===== config.mk =====
export PLATFORM = asap7
export DESIGN_NAME = ps2_keys_lr
export DESIGN_NICKNAME = d
export VERILOG_FILES = /design/src/rtl/ps2_keys_lr.sv
export SDC_FILE = /design/constraint.sdc
export NUM_CORES = 1
export LEC_CHECK = 0
export BUFFER_PORTS_ARGS = -buffer_cell BUFx2_ASAP7_75t_R
export CAP_MARGIN = 20
export CORE_UTILIZATION = 50
export CORNER = TC
export DETAILED_ROUTE_END_ITERATION = 16
export PLACE_DENSITY_LB_ADDON = 0.1
export SLEW_MARGIN = 20
export SYNTH_ARGS = -nofsm -noshare
export SYNTH_HDL_FRONTEND = slang
export SYNTH_SLANG_ARGS = --single-unit

===== constraint.sdc =====
# times in ps, capacitances in fF
create_clock -name clk -period 721 [get_ports clk]
set_input_delay 144.2 -clock clk [delete_from_list [all_inputs] [get_ports clk]]
set_output_delay 144.2 -clock clk [all_outputs]
set_load 3 [all_outputs]

===== src/rtl/ps2_keys_lr.sv =====
// PS/2 keyboard front end: deframes scan codes and tracks held
// Left/Right arrow and A/D keys as left/right level outputs.
module ps2_keys_lr #(
   parameter int TIMEOUT_CYCLES = 50000,
   parameter int TO_W           = 16
) (
   input  logic       clk,
   input  logic       reset,
   input  logic       ps2_clk,
   input  logic       ps2_data,
   output logic       left,
   output logic       right,
   output logic [7:0] scan_code,
   output logic       byte_valid,
   output logic       frame_err
);

   typedef enum logic [1:0] {
      IDLE,
      DATA,
      PARITY,
      STOP
   } state_t;

   localparam logic [TO_W-1:0] TO_LAST = TO_W'(TIMEOUT_CYCLES - 1);

   logic [1:0]      clk_sync;
   logic [1:0]      dat_sync;
   logic            clk_prev;
   logic            fe;
   logic            din;

   state_t          state;
   logic [3:0]      bit_cnt;
   logic [7:0]      shreg;
   logic            par;
   logic [TO_W-1:0] to_cnt;
   logic            to_hit;

   logic ext, brk;
   logic k_la, k_ra, k_a, k_d;
   logic nx_ext, nx_brk;
   logic nx_la, nx_ra, nx_a, nx_d;

   always_ff @(posedge clk or negedge reset) begin
      if (!reset) begin
         clk_sync <= 2'b11;
         dat_sync <= 2'b11;
         clk_prev <= 1'b1;
      end else begin
         clk_sync <= {clk_sync[0], ps2_clk};
         dat_sync <= {dat_sync[0], ps2_data};
         clk_prev <= clk_sync[1];
      end
   end

   assign fe     = clk_prev & ~clk_sync[1];
   assign din    = dat_sync[1];
   assign to_hit = (to_cnt == TO_LAST);

   always_ff @(posedge clk or negedge reset) begin
      if (!reset) begin
         state      <= IDLE;
         bit_cnt    <= '0;
         shreg      <= '0;
         par        <= 1'b0;
         to_cnt     <= '0;
         scan_code  <= 8'h00;
         byte_valid <= 1'b0;
         frame_err  <= 1'b0;
      end else begin
         byte_valid <= 1'b0;
         frame_err  <= 1'b0;

         // Idle or just-seen edge keeps the watchdog at zero
         if (state == IDLE || fe || to_hit)
            to_cnt <= '0;
         else
            to_cnt <= to_cnt + 1'b1;

         if (state != IDLE && !fe && to_hit) begin
            state     <= IDLE;
            frame_err <= 1'b1;
         end else if (fe) begin
            unique case (state)
               IDLE: begin
                  if (!din) begin
                     state   <= DATA;
                     bit_cnt <= '0;
                  end
               end
               DATA: begin
                  shreg   <= {din, shreg[7:1]};
                  bit_cnt <= bit_cnt + 4'd1;
                  if (bit_cnt == 4'd7)
                     state <= PARITY;
               end
               PARITY: begin
                  par   <= din;
                  state <= STOP;
               end
               STOP: begin
                  state <= IDLE;
                  if (din && (^{shreg, par})) begin
                     scan_code  <= shreg;
                     byte_valid <= 1'b1;
                  end else begin
                     frame_err <= 1'b1;
                  end
               end
            endcase
         end
      end
   end

   always_comb begin
      nx_ext = ext;
      nx_brk = brk;
      nx_la  = k_la;
      nx_ra  = k_ra;
      nx_a   = k_a;
      nx_d   = k_d;
      if (byte_valid) begin
         unique case (scan_code)
            8'hE0: nx_ext = 1'b1;
            8'hF0: nx_brk = 1'b1;
            default: begin
               if (ext && scan_code == 8'h6B)
                  nx_la = !brk;
               if (ext && scan_code == 8'h74)
                  nx_ra = !brk;
               if (!ext && scan_code == 8'h1C)
                  nx_a = !brk;
               if (!ext && scan_code == 8'h23)
                  nx_d = !brk;
               nx_ext = 1'b0;
               nx_brk = 1'b0;
            end
         endcase
      end else if (frame_err) begin
         nx_ext = 1'b0;
         nx_brk = 1'b0;
      end
   end

   always_ff @(posedge clk or negedge reset) begin
      if (!reset) begin
         ext   <= 1'b0;
         brk   <= 1'b0;
         k_la  <= 1'b0;
         k_ra  <= 1'b0;
         k_a   <= 1'b0;
         k_d   <= 1'b0;
         left  <= 1'b0;
         right <= 1'b0;
      end else begin
         ext   <= nx_ext;
         brk   <= nx_brk;
         k_la  <= nx_la;
         k_ra  <= nx_ra;
         k_a   <= nx_a;
         k_d   <= nx_d;
         left  <= nx_la | nx_a;
         right <= nx_ra | nx_d;
      end
   end

endmodule


==> metrics.md, run 1 <==
| Metric | Value |
|---|---|
| CTS Buf Count | 5 |
| Antenna diode count | 0 |
| Count of cell instances traversed by the critical path | 2 |
| Vias after detailed routing | 2312 |
| Yosys cell types | 25 |
| Clock latency on the worst-skew pair | 60 ps |
| Cell family contributing the most delay on the critical path | flip-flops |
| Startpoint type of the worst setup path | flip-flop |
| Fmax | 2.94 GHz |
| Warnings from Yosys | 1 |
| Final Setup Violations | 0 |
| Drt drc | 0 |
| Number of detailed-routing iterations run before antenna repair | 2 |
| Clock Tree Buf Depth | 2 |
| Vias per cell | 6.20 |
| Weighted congestion at the end of routability-driven global placement | roughly 0.53 |
| Starting density of the core | 0.524 |
| Synthesized area | 37.9 sq um |
| Area growth, synth to finish | 15.4% |
| Clock-pin slew of the registers on the worst-case setup and hold paths | 48 ps |
| Final antenna-violating net count | 0 |
| Critical Path End Type | output pin |
| Main combinational cell family by area after synthesis | simple AND/OR/NAND/NOR gates |
| Static Leak | 28.2 nW |
| Clock tree from TritonCTS | done |
| Number of standard cells after synthesis | 241 |
| Slowest CP cell | DFFASRHQNx1_ASAP7_75t_R |
| Global-route wire length before repair | 961 um |
| Worst vdd ir | 2620 uV |
| Final worst-path cycle share | 0.472 |
| Seq/Total Area, Yosys | 0.540 |
| Clk root buf | BUFx2_ASAP7_75t_R |
| Floorplan die width | 10.7 um |
| Number of I/O pins | 16 |
| Fraction of layout cells with a size suffix above 1 | 0.228 |
| Number of cells on the worst reg-to-reg path | 6 |
| Sum of negative setup slack | 0 ps |
| Synthesized-area fraction occupied by adder cells | 0 |
| Post-layout minimum cycle time | 340 ps |
| Buffer count from post-CTS setup fixing | 0 |
| Post-cts hold buffer count | 0 |
| CP Buf/Inv Count | 2 |
| Number of nets at the end of the flow | roughly 310 |
| Number of hold-slack violations in the final timing report | 0 |
| # clock sinks | 54 |
| Die extent in y | 10.7 um |
| Count of input and output buffers | 15 |
| Overall track demand over capacity in global routing | 0.0645 |
| Max transition margin | 0.587 |
| Total power | 0.288 mW |
| Highest-count cells in the layout ignoring fill and taps | DFFASRHQNx1_ASAP7_75t_R (54), TIEHIx1_ASAP7_75t_R (54), INVx1_ASAP7_75t_R (26) |
| Synthesized flop and latch total | 54 |
| Type of the worst min-delay path | reg2reg |
| Slew Viols, Final | 0 |
| Run status | complete, no violations |
| Unrepaired setup endpoints after global routing | no |
| CP Data Arrival Time | around 200 ps |
| Hold depth | 1 |
| Count of instances resized after the clock tree is built | 0 |
| Average routed wire per standard cell | 1.52 um |
| Final routed wirelength across all metal layers | 566 um |
| Post-synthesis xor/xnor area fraction | 0.0469 |
| Leftover overflow at the end of global routing | 0 |
| Floorplan die area | 115 sq um |
| Max Clock Skew | 7.84 ps |
| Synthesized-area fraction occupied by and/or/nand/nor cells | 0.215 |
| Avg Inst Size Synth | 0.157 sq um |
| Largest net degree at the start of global routing | 55 |
| Largest stage delay on the critical path | between 80 and 90 ps |
| Number of DRC markers after the initial detailed-route iteration | 46 |
| Critical Path RT | 577 ps |
| Pwr per Cell Area | 6580 nW/um^2 |
| Post-Route Utilization | 0.605 |
| Critical path type | reg2out |
| Number of core rows | 31 |
| Maximum fanout encountered on the critical timing path | 4 |
| Critical path cell sequence | INVx1, BUFx2 |
| Number of max-cap violations | 0 |
| Via count of the first global-routing pass | about 2200 |
| Measured slew at the worst slew-check pin | 132 ps |
| Core Footprint | 72.3 sq um |
| Total half-perimeter wirelength after legalization and detailed placement | 415 um |
| Compound-cell area share of the yosys netlist | 0.152 |
| Number of H-tree branching levels | 2 |
## kinds of logic (layout without fill, tap and decap cells)
kind of cell / count (synthesis) / after routing
other: 1 / 54
AO/OA/AOI/OAI: 52 / 52
buffers and inverters: 34 / 51
XOR/XNOR: 11 / 11
AND/OR/NAND/NOR: 89 / 89
flip-flops: 54 / 54
## worst reg2reg max path, stage delays in order, from the launching register on
cell and delay [ps]:
DFFASRHQNx1_ASAP7_75t_R 82, OR5x1_ASAP7_75t_R 68, OR4x1_ASAP7_75t_R 55, OR3x1_ASAP7_75t_R 42, OR2x2_ASAP7_75t_R 34, OAI21x1_ASAP7_75t_R 14, AND3x2_ASAP7_75t_R 29
## path summary, 6_finish.rpt
| check | slack, ps | startpoint | endpoint |
|---|---|---|---|
| setup / recovery | 381 | scan_code[3] | scan_code[3] |
| hold / removal | 45 | dat_sync[0] | dat_sync[1] |
| setup reg to reg | 383 | to_cnt[1] | to_cnt[15] |
| hold reg to reg | 45 | dat_sync[0] | dat_sync[1] |
| max in group asynchronous | 570 | reset | clk_sync[0] |
| min in group asynchronous | 80 | reset | to_cnt[7] |
## registers in the layout, indices dropped and copies added, names as in the netlist, 2 cells and up
name,count
clk_sync,2
bit_cnt,4
shreg,8
dat_sync,2
scan_code,8
to_cnt,16
state,2
## cell type report
cell class                 count  area [sq um]
fill                         424          28.6
tie                           54          2.36
multi-input combinational    152          15.7
clock inverter                 3         0.248
timing repair buffer          17          1.68
sequential                    54          20.5
tap                           62          1.81
inverter                      26          1.14
clock buffer                   5         0.365
## per-stage QoR
step | cell area [sq um] | hold slack, ps | instances | worst slack (ps)
floorplan | 40.2 | 46.6 | 294 | 407
global placement | 42.6 | 46.8 | 363 | 392
detailed placement | 42.6 | 48.3 | 363 | 391
CTS | 43.2 | 46.0 | 371 | 379
global route | 43.8 | 47.2 | 373 | 370
finish | 43.8 | 45.1 | 373 | 381
## cell usage after synthesis
cell type                number  area share
XNOR2x1_ASAP7_75t_R           1      0.0046
NOR2x1_ASAP7_75t_R            6       0.014
OAI21x1_ASAP7_75t_R           8       0.025
OR3x1_ASAP7_75t_R            12       0.028
OA21x2_ASAP7_75t_R           18       0.048
OR4x1_ASAP7_75t_R             8       0.022
INVx1_ASAP7_75t_R            26       0.030
OR2x2_ASAP7_75t_R             7       0.016
NAND2x1_ASAP7_75t_R          20       0.046
AND3x1_ASAP7_75t_R           20       0.046
OA211x2_ASAP7_75t_R           2      0.0062
AND4x1_ASAP7_75t_R            2      0.0054
OR5x1_ASAP7_75t_R             2      0.0062
AND2x2_ASAP7_75t_R            8       0.018
AOI211x1_ASAP7_75t_R          1      0.0046
XNOR2x2_ASAP7_75t_R           8       0.034
AND3x2_ASAP7_75t_R            1      0.0027
TIEHIx1_ASAP7_75t_R           1      0.0012
AO21x1_ASAP7_75t_R            3      0.0069
AND5x1_ASAP7_75t_R            2      0.0062
BUFx2_ASAP7_75t_R             8       0.015
AOI21x1_ASAP7_75t_R          20       0.062
DFFASRHQNx1_ASAP7_75t_R      54        0.54
XOR2x2_ASAP7_75t_R            2      0.0085
NOR3x1_ASAP7_75t_R            1      0.0042
## per-layer routing
layer  GRT usage  wire length, um  vias to the layer above
M2         0.152              235                     1322
M4        0.0184               37                        9
M7             0                0                        -
M5        0.0131                9                        0
M3         0.131              284                       90
M6             0                0                        0
M1             -                -                      891
## where the power goes
group	internal (mW)	switching, mW
Combinational	0.0580	0.0669
Clock	0.00931	0.0288
Sequential	0.0954	0.0295
Total	0.163	0.125
Note: power is estimated with default switching activity, not from simulation.
==> inputs of run 2 (changes only) <==
==> constraint.sdc (replaced) <==
# times in ps, capacitances in fF
create_clock -name clk -period 270 [get_ports clk]
set_input_delay 54 -clock clk [delete_from_list [all_inputs] [get_ports clk]]
set_output_delay 54 -clock clk [all_outputs]
set_load 3 [all_outputs]
==> run 2 against run 1 <==
The run now ends with negative setup slack unresolved. Via count increased by 11%. Clock skew decreased by 0.72 ps. Sequential power increased by 150%. Count of clock-buffer cells in the layout increased by 3. First-iteration DRC count increased by 57%. Worst hold slack got worse by 40 ps. Cell count increased by 14%. Sequential cell count unchanged. Combinational power increased to 4.6 times the previous value. Largest cell class unchanged.
==> metrics.md, run 2 (synthesis gave the netlist of run 1 again) <==
| Metric | Value |
|---|---|
| Worst vdd ir | 7590 uV (+190%) |
| Number of H-tree branching levels | 2 (unchanged) |
| Highest-count cells in the layout ignoring fill and taps | DFFASRHQNx1_ASAP7_75t_R (54), TIEHIx1_ASAP7_75t_R (54), BUFx3_ASAP7_75t_R (43) |
| Number of nets at the end of the flow | 365 (+16%) |
| Vias per cell | 6.04 (-2.6%) |
| Via count of the first global-routing pass | 2404 (+10%) |
| Final routed wirelength across all metal layers | 624 um (+10%) |
| Violated checks | negative setup slack |
| Final hold slack | 4.97 ps (-40.1 ps) |
| Clock-pin slew of the registers on the worst-case setup and hold paths | 48 ps (about the same) |
| Clock Tree Buf Depth | 2 (unchanged) |
| Drt drc | 0 (unchanged) |
| Final worst-path cycle share | 1.08 |
| Overall track demand over capacity in global routing | 0.0720 (+0.00751) |
| Fmax | around 3.4 GHz |
| Number of hold-slack violations in the final timing report | 0 (unchanged) |
| Number of I/O pins | 16 (unchanged) |
| Worst path setup slack after routing | -22.9 ps (-404 ps) |
| Number of core rows | 31 (unchanged) |
| Clk root buf | BUFx2_ASAP7_75t_R |
| Count of input and output buffers | 15 (unchanged) |
| # clock sinks | 54 (unchanged) |
| Clock tree from TritonCTS | done |
| Final antenna-violating net count | 0 (unchanged) |
| Maximum fanout encountered on the critical timing path | 5 (+1) |
| Largest register FFs | 16 (unchanged) |
| Final Setup Violations | 21 (+21) |
| Antenna diode count | 0 (unchanged) |
| Global-route wire length before repair | 1.05 mm (+9.4%) |
| Top flop regs | to_cnt (16), scan_code (8), shreg (8) |
| Type of the worst min-delay path | in2reg |
| Fraction of layout cells with a size suffix above 1 | 0.343 (+0.114) |
| Sum of negative setup slack | -282 ps (-282 ps) |
| Die extent in y | 10.7 um (unchanged) |
| Slew Viols, Final | 0 (unchanged) |
| Number of detailed-routing iterations run before antenna repair | 3 (+1) |
| Average routed wire per standard cell | 1.47 um (-3.0%) |
| Post-layout minimum cycle time | 293 ps |
| Max transition margin | 0.639 (+0.0523) |
| Core Footprint | 72.3 sq um (unchanged) |
| Unrepaired setup endpoints after global routing | yes |
| Clock latency on the worst-skew pair | 59 ps (-2 ps) |
| Largest net degree at the start of global routing | 31 (-44%) |
| Measured slew at the worst slew-check pin | 115 ps (-16.7 ps) |
| Starting density of the core | 0.524 (unchanged) |
| Critical path type | reg2reg |
| Number of DRC markers after the initial detailed-route iteration | 72 (+57%) |
| Max Clock Skew | 7.12 ps (-0.720 ps) |
| Static Leak | 37.2 nW (+32%) |
| Startpoint type of the worst setup path | flip-flop |
| CTS Buf Count | 5 (unchanged) |
| Area growth, synth to finish | 27.9% |
| Critical Path End Type | flip-flop |
| Leftover overflow at the end of global routing | 0 (unchanged) |
| Floorplan die area | 115 sq um (unchanged) |
| Vias after detailed routing | 2560 (+11%) |
| Floorplan die width | 10.7 um (unchanged) |
| Run status | complete, but fails checks |
| Number of max-cap violations | 0 (unchanged) |
| Weighted congestion at the end of routability-driven global placement | 0.555 (+4.4%) |
| Pwr per Cell Area | 20600 nW/um^2 (+210%) |
| CP Data Arrival Time | 334 ps (+138 ps) |
| Most flops, register | to_cnt |
| Total half-perimeter wirelength after legalization and detailed placement | 472 um (+14%) |
| Critical Path RT | 311 ps (-266 ps) |
[run 2: critical path, stage by stage, from the launching register on]
cell and delay (ps):
DFFASRHQNx1_ASAP7_75t_R 73, XNOR2x2_ASAP7_75t_R 34, XNOR2x2_ASAP7_75t_R 35, XNOR2x2_ASAP7_75t_R 29, XNOR2x2_ASAP7_75t_R 43, BUFx6f_ASAP7_75t_R 23
OA21x2_ASAP7_75t_R 24, AOI21x1_ASAP7_75t_R 12
[run 2: repair_timing]
action                     CTS  global route
pin swaps                   10             3
cloned                       1             0
resized for setup            3             1
setup buffers                5             1
hold buffers                 2             1
hold endpoints to repair     2             1
setup endpoints to repair   22            22
[run 2: path summary, 6_finish.rpt]
| kind | start | end | slack, ps | cells past startpoint |
|---|---|---|---|---|
| setup / recovery | shreg[6] | scan_code[5] | -23 | 7 |
| hold / removal | ps2_clk | clk_sync[0] | 5 | 2 |
| setup reg to reg | shreg[6] | scan_code[5] | -23 | 7 |
| hold reg to reg | dat_sync[0] | dat_sync[1] | 44 | 1 |
| max in group asynchronous | reset | ext | 179 | 2 |
| min in group asynchronous | reset | bit_cnt[1] | 5 | 1 |
[run 2: metrics by stage]
step | util | instance area (sq um) | cells | power [mW] | setup slack [ps]
3_5_place_dp | 0.645 | 46.6 | 406 | 0.796 | -28.6
6_report | 0.671 | 48.5 | 424 | 0.999 | -22.9
4_1_cts | 0.668 | 48.3 | 422 | 0.983 | -22.1
2_1_floorplan | - | 40.4 | 294 | 0.675 | -40.5
5_1_grt | 0.671 | 48.5 | 424 | 1.04 | -30.1
3_3_place_gp | 0.645 | 46.6 | 406 | 0.791 | -22.5
[run 2: area by class of cell]
class,count,area (sq um)
multi-input combinational,152,15.8
timing repair buffer,68,6.09
inverter,26,1.14
tie,54,2.36
clock buffer,8,0.816
fill,413,23.8
sequential,54,20.5
tap,62,1.81
[run 2: metal layers]
| metal | routed length [um] | part of all wire | vias up | GRT usage |
|---|---|---|---|---|
| M1 | - | - | 994 | - |
| M2 | 228 | 0.37 | 1434 | 0.158 |
| M3 | 333 | 0.53 | 112 | 0.157 |
| M4 | 47 | 0.075 | 20 | 0.0144 |
| M5 | 15 | 0.024 | 0 | 0.0195 |
| M6 | 0 | 0 | 0 | 0 |
| M7 | 0 | 0 | - | 0 |
[run 2: power breakdown]
part | switching, mW | total (mW) | internal, mW
clock | 0.0720 | 0.123 | 0.0505
combinational | 0.255 | 0.570 | 0.315
sequential | 0.0521 | 0.307 | 0.255
==> inputs of run 3 (changes only) <==
--- a/config.mk
+++ b/config.mk
@@ -7,6 +7,7 @@
 export LEC_CHECK = 0
 export BUFFER_PORTS_ARGS = -buffer_cell BUFx2_ASAP7_75t_R
 export CAP_MARGIN = 20
+export CORE_ASPECT_RATIO = 2
 export CORE_UTILIZATION = 50
 export CORNER = TC
 export DETAILED_ROUTE_END_ITERATION = 16
==> run 3 against run 2 <==
The run still ends with negative setup slack unresolved. Non-clock buffer count up 5. Die area rose by 1.9%. Global-route usage about the same. Combinational power shrank 8.2%. Setup slack got worse by 6.5 ps. Design area up 2.5%. Sequential power barely moved. Critical path depth is 1 lower. Utilization is essentially flat. Critical path type unchanged. Critical endpoint is now to_cnt[15]. Largest power group unchanged.
==> metrics.md, run 3 (synthesis gave the netlist of run 1 again) <==
| Metric | Value |
|---|---|
| Run status | complete, but fails checks |
| Violated checks | negative setup slack |
| Average routed wire per standard cell | 1.44 um (-2.5%) |
| Pwr per Cell Area | 18900 nW/um^2 (-8.1%) |
| Die extent in y | 14.3 um (+34%) |
| Maximum fanout encountered on the critical timing path | 5 (unchanged) |
| Static Leak | 38.0 nW (+2.1%) |
| Number of hold-slack violations in the final timing report | 0 (unchanged) |
| Measured slew at the worst slew-check pin | 75.5 ps (-39.9 ps) |
| Antenna diode count | 0 (unchanged) |
| Max transition margin | 0.764 (+0.125) |
| Drt drc | 0 (unchanged) |
| M4 WL | 29 um (-38%) |
| Final routed wirelength across all metal layers | 656 um (+5.1%) |
| Count of input and output buffers | 15 (unchanged) |
| Largest register FFs | 16 (unchanged) |
| M2 layer usage reported by global route | 0.116 (-0.0429) |
| Largest stage delay on the critical path | 65 ps (-8 ps) |
| Type of the worst min-delay path | in2async |
| Floorplan die area | 117 sq um (+1.9%) |
| Area growth, synth to finish | 31.1% |
| Unrepaired setup endpoints after global routing | yes |
| Fraction of layout cells with a size suffix above 1 | 0.357 (+0.0144) |
| Number of nets at the end of the flow | 370 (+1.4%) |
| Starting density of the core | 0.512 (-0.0129) |
| Highest-count cells in the layout ignoring fill and taps | DFFASRHQNx1_ASAP7_75t_R (54), TIEHIx1_ASAP7_75t_R (54), BUFx3_ASAP7_75t_R (49) |
| Floorplan die width | 8.16 um (-24%) |
| Number of DRC markers after the initial detailed-route iteration | 36 (-50%) |
| Sequential cell area in the final layout | 20.5 sq um (unchanged) |
| M3 usage in global routing | 0.182 (+0.0256) |
| Final antenna-violating net count | 0 (unchanged) |
| Worst vdd ir | 7480 uV (-1.4%) |
| Via count of the first global-routing pass | 2513 (+4.5%) |
| Area used by multi-input combinational logic | 15.9 sq um (+0.74%) |
| Critical path cell sequence | OR5x1, OR4x1, OR3x1, OR2x2, OAI21x1, AND3x2 |
| Post-layout minimum cycle time | 299 ps (+6.46 ps) |
| Critical path type | reg2reg |
| Layout filler cell count | 419 (+1.5%) |
| Most used routing layer in global routing | M3 |
| Clk root buf | BUFx4_ASAP7_75t_R |
| Fmax | 3.34 GHz (-2.2%) |
| Worst setup slack after placement | -30.5 ps (-1.91 ps) |
| M2 WL | 192 um (-16%) |
| Slowest CP cell | DFFASRHQNx1_ASAP7_75t_R |
| Placed insts | 439 (+8.1%) |
| CTS Buf Count | 5 (unchanged) |
| # clock sinks | 54 (unchanged) |
| Weighted congestion at the end of routability-driven global placement | 0.588 (+6.0%) |
| Total power | 0.941 mW (-5.8%) |
| Vias per cell | 5.53 (-8.5%) |
| Top flop regs | to_cnt (16), scan_code (8), shreg (8) |
| Critical Path RT | 313 ps (+2 ps) |
| Vias after detailed routing | 2526 (-1.3%) |
| Clock tree from TritonCTS | done |
| Total half-perimeter wirelength after legalization and detailed placement | 529 um (+12%) |
| Overall track demand over capacity in global routing | 0.0717 (-0.000346) |
| Most flops, register | to_cnt |
| Post-Route Utilization | 0.671 (about the same) |
| Largest net degree at the start of global routing | 23 (-26%) |
| Clock latency on the worst-skew pair | 59 ps (about the same) |
| Critical Path End Type | flip-flop |
| Global-route wire length before repair | 1.07 mm (+2.2%) |
| Max Clock Skew | 4.43 ps (-2.70 ps) |
| CP Data Arrival Time | 342 ps (+8 ps) |
| Number of I/O pins | 16 (unchanged) |
| Number of core rows | 45 (+45%) |
| Final hold slack | 5.25 ps (+0.281 ps) |
| Global Route M4 Usage | 0.0139 (-0.000570) |
| Final worst-path cycle share | 1.11 (+0.0239) |
| Clock-pin slew of the registers on the worst-case setup and hold paths | 27 ps (-21 ps) |
| M3 routed wirelength | 408 um (+23%) |
| Startpoint type of the worst setup path | flip-flop |
| Number of max-cap violations | 0 (unchanged) |
| Final Setup Violations | 17 (-19%) |
| Slew Viols, Final | 0 (unchanged) |
| Core Footprint | 74.1 sq um (+2.5%) |
| Final non-filler cell total | 457 (+7.8%) |
| Worst path setup slack after routing | -29.3 ps (-6.46 ps) |
| Number of detailed-routing iterations run before antenna repair | 4 (+1) |
| Leftover overflow at the end of global routing | 0 (unchanged) |
| Clock Tree Buf Depth | 2 (unchanged) |
| Number of H-tree branching levels | 2 (unchanged) |
## run 3: critical path, delay by kind of cell (launching register included)
| kind | cells | cell delay, ps |
|---|---|---|
| simple gates | 5 | 204 |
| compound gates | 1 | 14 |
| flops | 1 | 65 |
## run 3: final cells by class
class                           instances  share of cell area
Tap cell                               90              0.0528
Tie cell                               54              0.0475
Sequential cell                        54               0.412
Multi-Input combinational cell        152               0.320
Timing Repair Buffer                   73               0.130
Inverter                               26              0.0229
Clock buffer                            7              0.0132
Clock inverter                          1             0.00147
## run 3: final timing paths
| path | from | to | slack [ps] | cells after the start |
|---|---|---|---|---|
| max | to_cnt[2] | to_cnt[15] | -29 | 6 |
| min | reset | k_a | 5 | 2 |
| max reg2reg | to_cnt[2] | to_cnt[15] | -29 | 6 |
| min reg2reg | dat_sync[0] | dat_sync[1] | 46 | 1 |
| max in group asynchronous | reset | clk_sync[0] | 189 | 3 |
| min in group clk | ps2_data | dat_sync[0] | 9 | 2 |
## run 3: metal layers
metal / share of wire / vias to the layer above
M7: 0 / -
M6: 0 / 0
M5: 0.040 / 0
M4: 0.044 / 18
M3: 0.62 / 88
M2: 0.29 / 1417
M1: - / 1003
## run 3: stage by stage
step,cell area [sq um],TNS [ps]
floorplan,40.4,-428
global placement,47.9,-169
detailed placement,47.9,-212
CTS,49.4,-231
global route,49.7,-366
finish,49.7,-226
## run 3: report_power, final
part | internal (mW) | switching (mW) | total [mW]
combinational | 0.270 | 0.252 | 0.523
sequential | 0.256 | 0.0495 | 0.305
clock | 0.0426 | 0.0708 | 0.113
## run 3: timing repair
action,CTS,global route
setup buffers,5,3
endpoints found under the hold margin,9,0
gates resized for setup,2,3
hold buffers,3,0
setup endpoints to repair,22,23
pin swaps,14,9
